===== config.mk =====
export PLATFORM = ihp-sg13g2
export DESIGN_NAME = psum_postproc
export DESIGN_NICKNAME = d
export VERILOG_FILES = /design/src/rtl/fsrcnn_pkg.sv /design/src/rtl/pp_lane.sv /design/src/rtl/psum_postproc.sv
export SDC_FILE = /design/constraint.sdc
export NUM_CORES = 1
export LEC_CHECK = 0
export ABC_CLOCK_PERIOD_IN_PS = 3100
export BUFFER_PORTS_ARGS = -buffer_cell sg13g2_buf_2
export CELL_PAD_IN_SITES_DETAIL_PLACEMENT = 1
export CELL_PAD_IN_SITES_GLOBAL_PLACEMENT = 1
export CORE_MARGIN = 20
export CORE_UTILIZATION = 30
export CTS_CLUSTER_DIAMETER = 100
export DETAILED_ROUTE_END_ITERATION = 10
export HOLD_SLACK_MARGIN = 0.12
export PLACE_DENSITY_LB_ADDON = 0.1
export SYNTH_ARGS = -nofsm -noshare
export SYNTH_HDL_FRONTEND = slang
export SYNTH_HIERARCHICAL = 1
export SYNTH_SLANG_ARGS = --single-unit

===== constraint.sdc =====
create_clock -name clk -period 3.1 [get_ports clk]
set_clock_uncertainty 0.1 [all_clocks]
set_input_delay 0.93 -clock clk [delete_from_list [all_inputs] [get_ports clk]]
set_output_delay 0.93 -clock clk [all_outputs]
set_load 0.01 [all_outputs]

===== src/rtl/fsrcnn_pkg.sv =====
// Shared types and constants for the psum post-processing stage.
// Holds the FSM state encoding, datapath widths and saturation helpers.
package fsrcnn_pkg;

    localparam int LANES      = 4;
    localparam int PSUM_W     = 32;
    localparam int DATA_W     = 16;
    localparam int FRAC_SHIFT = 8;
    localparam int ALPHA_FRAC = 14;
    localparam int ADDR_W     = 16;
    localparam int CNT_W      = 16;
    localparam int PROD_W     = PSUM_W + DATA_W;

    localparam logic [PSUM_W-1:0] PSUM_MAX = 32'h7FFF_FFFF;
    localparam logic [PSUM_W-1:0] PSUM_MIN = 32'h8000_0000;
    localparam logic [DATA_W-1:0] DATA_MAX = 16'h7FFF;
    localparam logic [DATA_W-1:0] DATA_MIN = 16'h8000;

    typedef enum logic [1:0] {
        IDLE  = 2'd0,
        RUN   = 2'd1,
        DRAIN = 2'd2,
        DONE  = 2'd3
    } state_t;

    // In range when every bit above the target sign bit matches the sign.
    function automatic logic [PSUM_W-1:0] sat_psum(input logic [PROD_W-1:0] v);
        logic [PSUM_W-1:0] r;
        if ((&v[PROD_W-1:PSUM_W-1]) || (~|v[PROD_W-1:PSUM_W-1])) begin
            r = v[PSUM_W-1:0];
        end else if (v[PROD_W-1]) begin
            r = PSUM_MIN;
        end else begin
            r = PSUM_MAX;
        end
        return r;
    endfunction

    function automatic logic [DATA_W-1:0] sat_data(input logic [PSUM_W:0] v);
        logic [DATA_W-1:0] r;
        if ((&v[PSUM_W:DATA_W-1]) || (~|v[PSUM_W:DATA_W-1])) begin
            r = v[DATA_W-1:0];
        end else if (v[PSUM_W]) begin
            r = DATA_MIN;
        end else begin
            r = DATA_MAX;
        end
        return r;
    endfunction

endpackage


===== src/rtl/pp_lane.sv =====
// One output channel of the post-processor: bias add, activation, requantise.
// Activation is per-lane PReLU when PRELU_EN is defined, plain ReLU otherwise.
module pp_lane
    import fsrcnn_pkg::*;
(
    input  logic              clk,
    input  logic              rst,
    input  logic [PSUM_W-1:0] psum,
    input  logic [PSUM_W-1:0] bias,
    input  logic [DATA_W-1:0] alpha,
    input  logic              out_en,
    output logic [DATA_W-1:0] y
);

    localparam logic [PSUM_W:0] RND = 33'd1 << (FRAC_SHIFT - 1);

    logic [PSUM_W:0]   sum_s;
    logic [PSUM_W-1:0] s1_r;
    logic [PSUM_W-1:0] act_s;
    logic [PSUM_W-1:0] a2_r;
    logic [PSUM_W:0]   rnd_s;
    logic [PSUM_W:0]   shr_s;
    logic [DATA_W-1:0] y_nxt_s;
    logic [DATA_W-1:0] y_r;

    // S1 combinational: 33-bit bias add
    always_comb begin
        sum_s = {psum[PSUM_W-1], psum} + {bias[PSUM_W-1], bias};
    end

`ifdef PRELU_EN
    logic [PROD_W-1:0] prod_s;
    logic [PROD_W-1:0] scaled_s;

    // S2 combinational: negative values scaled by the Q2.14 slope
    always_comb begin
        prod_s   = $signed({{DATA_W{s1_r[PSUM_W-1]}}, s1_r})
                 * $signed({{PSUM_W{alpha[DATA_W-1]}}, alpha});
        scaled_s = $signed(prod_s) >>> ALPHA_FRAC;
        if (s1_r[PSUM_W-1]) begin
            act_s = sat_psum(scaled_s);
        end else begin
            act_s = s1_r;
        end
    end
`else
    logic unused_alpha_s;
    assign unused_alpha_s = ^alpha;

    // S2 combinational: ReLU clamps negatives to zero
    always_comb begin
        if (s1_r[PSUM_W-1]) begin
            act_s = {PSUM_W{1'b0}};
        end else begin
            act_s = s1_r;
        end
    end
`endif

    // S3 combinational: round-half-up then arithmetic shift into output format
    always_comb begin
        rnd_s   = {a2_r[PSUM_W-1], a2_r} + RND;
        shr_s   = $signed(rnd_s) >>> FRAC_SHIFT;
        y_nxt_s = sat_data(shr_s);
    end

    // Pipeline registers; the output register only loads on a valid beat
    always_ff @(posedge clk) begin
        if (rst) begin
            s1_r <= {PSUM_W{1'b0}};
            a2_r <= {PSUM_W{1'b0}};
            y_r  <= {DATA_W{1'b0}};
        end else begin
            s1_r <= sat_psum({{(PROD_W-PSUM_W-1){sum_s[PSUM_W]}}, sum_s});
            a2_r <= act_s;
            if (out_en) begin
                y_r <= y_nxt_s;
            end
        end
    end

    assign y = y_r;

endmodule


===== src/rtl/psum_postproc.sv =====
// Psum post-processor top: pass FSM, beat counting, address generation and
// the valid chain around LANES pp_lane datapaths. PRELU_EN selects PReLU vs ReLU.
module psum_postproc
    import fsrcnn_pkg::*;
(
    input  logic                    clk,
    input  logic                    rst,
    input  logic                    start,
    input  logic [CNT_W-1:0]        pix_num,
    input  logic [ADDR_W-1:0]       base_addr,
    input  logic [LANES*PSUM_W-1:0] bias,
    input  logic [LANES*DATA_W-1:0] alpha,
    input  logic                    psum_valid,
    output logic                    psum_ready,
    input  logic [LANES*PSUM_W-1:0] psum_i,
    output logic                    out_we,
    output logic [ADDR_W-1:0]       out_addr,
    output logic [LANES*DATA_W-1:0] out_data,
    output logic                    busy,
    output logic                    done
);

    state_t                  state_r;
    state_t                  next_state_s;
    logic                    start_ok_s;
    logic                    accept_s;
    logic                    ready_nxt_s;
    logic [CNT_W-1:0]        acc_cnt_r;
    logic [CNT_W-1:0]        acc_cnt_nxt_s;
    logic [CNT_W-1:0]        pix_num_r;
    logic [CNT_W-1:0]        pix_num_nxt_s;
    logic [CNT_W-1:0]        out_idx_r;
    logic [ADDR_W-1:0]       base_addr_r;
    logic [ADDR_W-1:0]       out_addr_r;
    logic [LANES*PSUM_W-1:0] bias_r;
    logic [LANES*DATA_W-1:0] alpha_r;
    logic                    v1_r;
    logic                    v2_r;
    logic                    out_we_r;
    logic                    ready_r;
    logic                    busy_r;
    logic                    done_r;

    // Next-state decode for the pass FSM
    always_comb begin
        next_state_s = state_r;
        start_ok_s   = 1'b0;
        case (state_r)
            IDLE: begin
                if (start) begin
                    start_ok_s = 1'b1;
                    if (pix_num == {CNT_W{1'b0}}) begin
                        next_state_s = DONE;
                    end else begin
                        next_state_s = RUN;
                    end
                end else begin
                    next_state_s = IDLE;
                end
            end
            RUN: begin
                if (acc_cnt_r == pix_num_r) begin
                    next_state_s = DRAIN;
                end else begin
                    next_state_s = RUN;
                end
            end
            DRAIN: begin
                if (!v1_r && !v2_r) begin
                    next_state_s = DONE;
                end else begin
                    next_state_s = DRAIN;
                end
            end
            DONE:    next_state_s = IDLE;
            default: next_state_s = IDLE;
        endcase
    end

    // Next accept count; ready is precomputed so it can leave a flop
    always_comb begin
        accept_s = psum_valid && ready_r;
        if (start_ok_s) begin
            acc_cnt_nxt_s = {CNT_W{1'b0}};
            pix_num_nxt_s = pix_num;
        end else if (accept_s) begin
            acc_cnt_nxt_s = acc_cnt_r + 16'd1;
            pix_num_nxt_s = pix_num_r;
        end else begin
            acc_cnt_nxt_s = acc_cnt_r;
            pix_num_nxt_s = pix_num_r;
        end
        ready_nxt_s = (next_state_s == RUN) && (acc_cnt_nxt_s < pix_num_nxt_s);
    end

    // State, configuration, counters, valid chain and registered outputs
    always_ff @(posedge clk) begin
        if (rst) begin
            state_r     <= IDLE;
            acc_cnt_r   <= {CNT_W{1'b0}};
            pix_num_r   <= {CNT_W{1'b0}};
            out_idx_r   <= {CNT_W{1'b0}};
            base_addr_r <= {ADDR_W{1'b0}};
            bias_r      <= {(LANES*PSUM_W){1'b0}};
            alpha_r     <= {(LANES*DATA_W){1'b0}};
            out_addr_r  <= {ADDR_W{1'b0}};
            v1_r        <= 1'b0;
            v2_r        <= 1'b0;
            out_we_r    <= 1'b0;
            ready_r     <= 1'b0;
            busy_r      <= 1'b0;
            done_r      <= 1'b0;
        end else begin
            state_r   <= next_state_s;
            acc_cnt_r <= acc_cnt_nxt_s;
            ready_r   <= ready_nxt_s;
            busy_r    <= (next_state_s != IDLE);
            done_r    <= (next_state_s == DONE);
            v1_r      <= accept_s;
            v2_r      <= v1_r;
            out_we_r  <= v2_r;
            if (start_ok_s) begin
                pix_num_r   <= pix_num;
                base_addr_r <= base_addr;
                bias_r      <= bias;
                alpha_r     <= alpha;
                out_idx_r   <= {CNT_W{1'b0}};
            end else if (v2_r) begin
                out_addr_r <= base_addr_r + out_idx_r;
                out_idx_r  <= out_idx_r + 16'd1;
            end
        end
    end

    // Lane 0 sits in the most significant slice of every packed bus
    for (genvar g = 0; g < LANES; g++) begin : g_lane
        pp_lane u_lane (
            .clk    (clk),
            .rst    (rst),
            .psum   (psum_i[(LANES-1-g)*PSUM_W +: PSUM_W]),
            .bias   (bias_r[(LANES-1-g)*PSUM_W +: PSUM_W]),
            .alpha  (alpha_r[(LANES-1-g)*DATA_W +: DATA_W]),
            .out_en (v2_r),
            .y      (out_data[(LANES-1-g)*DATA_W +: DATA_W])
        );
    end

    assign psum_ready = ready_r;
    assign out_we     = out_we_r;
    assign out_addr   = out_addr_r;
    assign busy       = busy_r;
    assign done       = done_r;

endmodule


# Yosys cells after proc, flatten, opt, wreduce, memory -nomap -nowiden
# Index checks and enable logic that the tools add are counted.
dict set report word_totals {
  ff_bits 532
  inputBits 356
  out_inout_bits 84
}
dict set report op_classes {
  addsub 11
  order_cmp 1
  eq_ne 6
  n_mux 26
  n_bitwise 1
  reduce_logical 46
}
# operator n
set ops {}
lappend ops {{$mux 32} 8}
lappend ops {{$mux 16} 11}
lappend ops {{$add 32x32->33} 4}
lappend ops {{$add 31x8->32 const B} 4}
lappend ops {{$reduce_and 10->1} 4}
lappend ops {{$reduce_or 10->1} 4}
lappend ops {{$add 16x1->16 const B} 2}
lappend ops {{$reduce_or 2->1} 9}
lappend ops {{$add 16x16->16} 1}
lappend ops {{$eq 16x16->1} 1}
lappend ops {{$logic_not 16->1} 1}
lappend ops {{$lt 16x16->1} 1}
lappend ops {{$logic_not 1->1} 10}
lappend ops {{$reduce_and 2->1} 5}
lappend ops {{$logic_or 1x1->1} 8}
lappend ops {{$pmux 2 s4} 1}
lappend ops {{$eq 2x2->1 const B} 3}
lappend ops {{$mux 2} 3}
lappend ops {{$eq 2x1->1 const B} 2}
lappend ops {{$logic_and 1x1->1} 3}
lappend ops {{$mux 1} 3}
lappend ops {{$logic_not 2->1} 1}
lappend ops {{$reduce_bool 2->1} 1}
lappend ops {{$not 1->1} 1}

# Longest topological paths before layout
# Gate-level depths: netlist (run 1).
dict set report depth {
  word_depth 6
  ltp_mapped 14
  ltp_nobuf 10
}

# By module
# The synthesis (run 1) kept the hierarchy.
# module instances cells_each area_each_um2 seq_area_each_um2
set modules_own_cells {}
lappend modules_own_cells {pp_lane 4 546 8088.1 3135.3}
lappend modules_own_cells {psum_postproc 1 1503 24254.7 13716.9}

# Worst setup path after synthesis (run 1)
# OpenSTA, ideal clock, no wires.
dict set report synth_path {
  path_type {input port to flip-flop}
  start {input port psum_i[105]}
  end {register g_lane[0].u_lane.s1_r[10]}
  setup_time_ps 128
  arrival_time_ps 2467
  t_required_ps 2872
  slack_ps 405
  stages 14
  n_path_buf 4
  cell_sequence {buf_4 -> xnor2_1 -> nor4_2 -> nand3_1 -> nor3_2 -> or3_1 -> buf_4 -> a221oi_1 -> a21oi_2 -> a21oi_2 -> or3_1 -> buf_4 -> buf_16 -> a21oi_2}
}
dict set report synth_via {
  elab_chain_len 5
  word_cells_on_any_way 7
}
# element line
set synth_lines {}
lappend synth_lines {{from (decl)} psum_postproc.sv:15} ;# input logic [LANES*PSUM_W-1:0] psum_i,
lappend synth_lines {{$add 32x32->33 *} pp_lane.sv:28} ;# sum_s = {psum[PSUM_W-1], psum} + {bias[PSUM_W-1], bias};
lappend synth_lines {{$reduce_or 2->1} fsrcnn_pkg.sv:29} ;# if ((&v[PROD_W-1:PSUM_W-1]) || (~|v[PROD_W-1:PSUM_W-1])) begin
lappend synth_lines {{$logic_not 1->1} fsrcnn_pkg.sv:29}
lappend synth_lines {{$logic_or 1x1->1} fsrcnn_pkg.sv:29}
lappend synth_lines {{$mux 32 *} fsrcnn_pkg.sv:29}
lappend synth_lines {{to (signal assigned)} pp_lane.sv:70} ;# s1_r <= {PSUM_W{1'b0}};
lappend synth_lines {{to (signal assigned)} pp_lane.sv:74} ;# s1_r <= sat_psum({{(PROD_W-PSUM_W-1){sum_s[PSUM_W]}}, sum_s});
lappend synth_lines {{to (decl)} pp_lane.sv:18} ;# logic [PSUM_W-1:0] s1_r;
# Mark *: on every way between the ends. The rest lies on a longest branch, timed or not.
# A chain may end at the register's enable or synchronous reset.

# Final worst setup path (run 1)
dict set report layout_path {
  start {input port psum_i[66]}
  end {register g_lane[1].u_lane.s1_r[28]}
}
dict set report layout_via {
  elab_chain_len 5
  word_cells_on_any_way 7
}
# element line
set layout_lines {}
lappend layout_lines {{$add 32x32->33 *} pp_lane.sv:28}
lappend layout_lines {{$reduce_or 2->1} fsrcnn_pkg.sv:29}
lappend layout_lines {{$logic_not 1->1} fsrcnn_pkg.sv:29}
lappend layout_lines {{$logic_or 1x1->1} fsrcnn_pkg.sv:29}
lappend layout_lines {{$mux 32 *} fsrcnn_pkg.sv:29}
lappend layout_lines {{to (signal assigned)} pp_lane.sv:70}
lappend layout_lines {{to (signal assigned)} pp_lane.sv:74}
lappend layout_lines {{to (decl)} pp_lane.sv:18}
# Marked as above.

==> impl_metrics.csv, run 1 <==
group,metric,value,unit
place,place_congestion,0.519,
die,core_area,171000,um2
layout,final_common_cell,"nand2_1",
layout,nets,4667,
clock_network,cts.sink_count,472,
power_and_ir_drop,peakVddDrop,7.45,mV
routing,drt-total-wl,123000,um
timing,finalCriticalPeriod,2710,ps
layout,fin_cells,4320,
clock_network,clkSlewWorstSetupHoldPaths,20,ps
die,ios,440,
routing,drtPass1Iterations,4,
clock_network,cts_resized,0,
global_route,grt_pass1_wl,185000,um
worst_setup_path,cp-end-kind,"register",
hold_path,hold_path_class,"reg2reg",
power_and_ir_drop,seq_power_share,53.9,%
routing,wire_per_inst,28.6,um
worst_setup_path,cp.required,3230,ps
power_and_ir_drop,p_leak,6760,nW
layout,fillers,12300,
yosys,yosysWarnings,7,
die,die_area,208000,um2
layout,area_delta_synth_final,19.2,%
timing,setup_tns,0,ps
timing,drv_fanout,1,
die,die_y,456,um
timing,setup_viol,0,
global_route,grt_usage,7.61,%
power_and_ir_drop,power_frac_clock,35.4,%
layout,drive_gt1_share,14.6,%
timing,slew_headroom,77.6,%
timing,worst_pin_slew,561,ps
timing,max_freq,370,MHz
routing,drt_iter0_markers,908,
timing,min_period_over_period,87.3,%
power_and_ir_drop,sw_frac_of_total,19.5,%
die,rows,109,
place,io_buffers,371,
place,detailed_place_hpwl,102000,um
clock_network,tritoncts.num_buffers,79,
worst_setup_path,regToRegSetupSlack,620,ps
outcome,status,"finished, violations left",
clock_network,hold_buffers,0,
power_and_ir_drop,powerDensity,272,nW/um2
worst_setup_path,cp-start-kind,"input port",
power_and_ir_drop,p_sw,3.27,mW
die,start_util,30.3,%
clock_network,cts_buffer_depth,3,
timing,final-hold-violation-count,0,
clock_network,post-cts-setup-buffer-count,0,
yosys,syn_area_per_cell,15.2,um2
clock_network,htreeDepth,4,
global_route,grt_overflow,0,
global_route,grt_max_degree,17,
die,die_w,456,um
timing,maxSlewViolCount,0,
place,placed_cells_incl_taps,4230,
timing,grt_setup_unrepaired,"false",
power_and_ir_drop,combPwrFrac,10.7,%
die,n_tap_cell,0,
worst_setup_path,path_max_fanout,8,
clock_network,clk_latency,350,ps
worst_setup_path,arrival,2830,ps
run,drv_cap,0,
power_and_ir_drop,power,16.8,mW
clock_network,clockRootBuffer,"buf_16",
yosys,synthCells,3415,
outcome,violations,"max-fanout violations",
routing,ant_nets,0,
routing,viasPerCell,5.62,
clock_network,cts_tree,"built",
routing,via_count,24300,
global_route,grt_antenna_before_repair,0,
global_route,grt_pass1_vias,26400,
layout,diodes,0,
routing,drc,0,
layout,mostFrequentLayoutCells,"nand2_1 (559), dfrbpq_1 (472), tiehi (472)",
worst_setup_path,path_class,"in2reg",
power_and_ir_drop,p_int,13.5,mW
yosys,synth_area,51800,um2
layout make-up:
type	count	area [um2]	area share (%)
inverters	90	490	0.793
repair buffers	610	5380	8.70
clock inverters	5	32.7	0.0529
flip-flops and latches	472	23100	37.4
multi-input cells	2582	25500	41.3
clock buffers	85	3810	6.17
tie cells	476	3450	5.59
stage by stage:
step / setup slack, ps / hold WS, ps / cell area (um2) / utilization [%]
2_1_floorplan: 405 / 144 / 55200 / -
3_3_place_gp: 76.7 / 146 / 57900 / 33.9
3_5_place_dp: 39.9 / 147 / 57900 / 33.9
4_1_cts: 500 / 140 / 61800 / 36.1
5_1_grt: 392 / 139 / 61800 / 36.1
6_report: 395 / 150 / 61800 / 36.1
path summary, 6_finish.rpt:
path	start	endpoint	depth (start not counted)
hold reg to reg	g_lane[3].u_lane/s1_r[21]	g_lane[3].u_lane/a2_r[21]	1
setup / recovery	psum_i[66]	g_lane[1].u_lane/s1_r[28]	12
setup reg to reg	g_lane[1].u_lane/a2_r[7]	g_lane[1].u_lane/y[0]	11
hold / removal	g_lane[3].u_lane/s1_r[21]	g_lane[3].u_lane/a2_r[21]	1
critical path, cell delays in order:
cell and delay, ps:
buf_2 70, a221oi_1 190, a221oi_1 110, o21ai_1 260, nor3_2 110, or3_1 240
a221oi_1 230, a21oi_2 140, a21oi_2 120, or3_1 190, buf_4 170, a21oi_1 70
metal layers:
metal / track usage [%] / routed length [um]
Metal5: 0 / 0
Metal4: 0 / 875
Metal3: 12.3 / 54200
Metal2: 18.7 / 68200
power by group through the flow:
stage                     logic, mW  clock network (mW)  registers, mW
after detailed placement       1.82                   0           9.12
after global routing           2.05                6.34           9.09
after floorplan                1.27                   0           9.01
after global placement         1.81                   0           9.11
final                          1.79                5.94           9.04
after CTS                      1.83                6.09           9.05
sequential cells by signal (all words and copies together) (netlist names), 2 cells and up:
signal	count
g_lane.u_lane/y	60
g_lane.u_lane/a2_r	96
bias_r	128
base_addr_r	16
acc_cnt_r	16
state_r	2
out_addr	16
g_lane.u_lane/s1_r	100
out_idx_r	16
pix_num_r	16
Power figures use the tool's default switching activity.
==> run 2, diff against run 1 <==
CORE_UTILIZATION = 40   (was 30)
==> impl_metrics.csv, run 2 (synthesis results as in run 1) <==
group,metric,value,unit
worst_setup_path,critical-path-slowest-cell,"a221oi_1",
place,detailed_place_hpwl,95600,um
layout,regArea,23100,um2
layout,diodes,0,
worst_setup_path,regToRegSetupSlack,620,ps
worst_setup_path,startpoint,"psum_i[98]",
global_route,grt_pass1_vias,26100,
timing,min_period_over_period,88.3,%
clock_network,cts_resized,0,
die,die_w,400,um
worst_setup_path,cp-start-kind,"input port",
layout,reg_top3,"bias_r x128, g_lane.u_lane/s1_r x100, g_lane.u_lane/a2_r x96",
timing,max_freq,365,MHz
place,place_congestion,0.534,
routing,route.metal3.wl,50400,um
place,io_buffers,371,
layout,regMostFlops,"bias_r",
clock_network,clk_latency,340,ps
die,start_util,40.6,%
outcome,status,"finished, violations left",
die,die_y,400,um
timing,setup_viol,0,
worst_setup_path,arrival,2840,ps
timing,drv_fanout,1,
global_route,grt_overflow,0,
worst_setup_path,path_cells,"buf_2 -> a221oi_1 -> a221oi_1 -> o21ai_1 -> nor3_2 -> or3_1 -> a221oi_1 -> a21oi_2 -> a21oi_2 -> or3_1 -> buf_1 -> a21oi_1",
timing,worst_pin_slew,439,ps
worst_setup_path,worst-path-buf-inv,2,
routing,metal2Wirelength,64400,um
layout,largest_reg_flops,128,
global_route,grt_usage,9.35,%
worst_setup_path,critPathMostFrequentCell,"a221oi_1",
routing,via_count,24300,
power_and_ir_drop,powerDensity,272,nW/um2
layout,final_common_cell,"nand2_1",
worst_setup_path,cp-end-kind,"register",
clock_network,htreeDepth,4,
routing,dr_wl_metal4,1000,um
layout,mostFrequentLayoutCells,"nand2_1 (559), dfrbpq_1 (472), tiehi (472)",
clock_network,clockRootBuffer,"buf_16",
worst_setup_path,crit_cells,12,
routing,wire_per_inst,27.0,um
place,placed_cells_incl_taps,4201,
timing,finalCriticalPeriod,2740,ps
die,n_tap_cell,0,
worst_setup_path,r2r-end,"g_lane[2].u_lane/y[3]",
die,ios,440,
run,drv_cap,0,
outcome,violations,"max-fanout violations",
die,rows,94,
worst_setup_path,critPathTopFamily,"compound AO/OA/AOI/OAI gates",
worst_setup_path,cp.required,3200,ps
routing,drt_iter0_markers,921,
die,die_area,160000,um2
clock_network,cts.sink_count,472,
routing,drc,0,
routing,drt-total-wl,116000,um
layout,fin_cells,4290,
power_and_ir_drop,power,16.7,mW
worst_setup_path,path_max_fanout,6,
power_and_ir_drop,peakVddDrop,5.39,mV
layout,nets,4638,
worst_setup_path,setup.worst_path.end,"g_lane[0].u_lane/s1_r[7]",
clock_network,hold_buffers,0,
clock_network,tritoncts.num_buffers,79,
clock_network,cts_tree,"built",
timing,final-hold-violation-count,0,
timing,hold_ws,150,ps
power_and_ir_drop,p_leak,4070,nW
timing,grt_setup_unrepaired,"false",
routing,ant_nets,0,
clock_network,clkSlewWorstSetupHoldPaths,20,ps
die,core_area,128000,um2
worst_setup_path,max_stage_delay,320,ps
hold_path,hold_path_class,"reg2reg",
worst_setup_path,path_class,"in2reg",
timing,slew_headroom,82.5,%
worst_setup_path,reg2regPathDepth,11,
routing,viasPerCell,5.65,
timing,setup_tns,0,ps
layout,drive_gt1_share,14.3,%
global_route,grt_max_degree,17,
layout,area_delta_synth_final,18.4,%
layout,fillers,8915,
routing,drtPass1Iterations,5,
worst_setup_path,r2r-start,"g_lane[2].u_lane/a2_r[8]",
layout,multi_input_area,25500,um2
global_route,grt_pass1_wl,178000,um
clock_network,cts_buffer_depth,3,
global_route,grt_antenna_before_repair,0,
timing,maxSlewViolCount,0,
clock_network,post-cts-setup-buffer-count,0,
[run 2: changes by cell type in the layout (fill, tap and decap cells not counted), sizes merged]
cell / previous run / this run
buf: 695 / 665
[run 2: final cells by class]
cell class,count,share of cell area (%)
Multi-Input combinational cell,2582,41.5
Sequential cell,472,37.7
Timing Repair Buffer,581,8.14
Clock buffer,84,6.17
Tie cell,476,5.63
Inverter,90,0.798
Clock inverter,5,0.0591
[run 2: routing by layer]
layer,vias to the layer above,part of all wire (%),global-route usage [%]
Metal5,-,0.043,0
Metal3,162,43,15.0
Metal1,13300,-,-
Metal2,10800,56,23.2
Metal4,2,0.87,0.0394
[run 2: stage by stage]
| stage | worst slack, ps | cell area [um2] | util (%) |
|---|---|---|---|
| floorplan | 405 | 55200 | - |
| global placement | 45.6 | 57600 | 45.1 |
| detailed placement | 38.6 | 57600 | 45.1 |
| CTS | 447 | 61400 | 48.1 |
| global route | 279 | 61400 | 48.1 |
| finish | 364 | 61400 | 48.1 |
[run 2: how the worst min path moves through the flow]
stage / endpoint / cells after the start / from / slack [ps]
2_1_floorplan: g_lane[0].u_lane/a2_r[10] / 1 / g_lane[0].u_lane/s1_r[10] / 140
3_3_place_gp: g_lane[0].u_lane/a2_r[18] / 1 / g_lane[0].u_lane/s1_r[18] / 150
3_5_place_dp: g_lane[3].u_lane/a2_r[8] / 1 / g_lane[3].u_lane/s1_r[8] / 150
4_1_cts: g_lane[2].u_lane/a2_r[12] / 1 / g_lane[2].u_lane/s1_r[12] / 140
5_1_grt: g_lane[1].u_lane/a2_r[14] / 1 / g_lane[1].u_lane/s1_r[14] / 150
6_report: g_lane[1].u_lane/a2_r[11] / 1 / g_lane[1].u_lane/s1_r[11] / 150
[run 2: worst register-to-register path: stages, from the launching register on]
cell and delay [ps]:
dfrbpq_1 210, and4_1 200, and2_2 130, nand3_1 190, nor3_2 170, and3_1 220
and4_2 230, nand3_1 160, mux2_1 170, and3_2 220, buf_1 250, a21oi_1 100
[run 2: power breakdown]
part / total, mW / internal [mW] / switching (mW)
Clock: 5.89 / 3.92 / 1.97
Combinational: 1.76 / 0.713 / 1.05
Sequential: 9.04 / 8.83 / 0.214
Total: 16.7 / 13.5 / 3.23
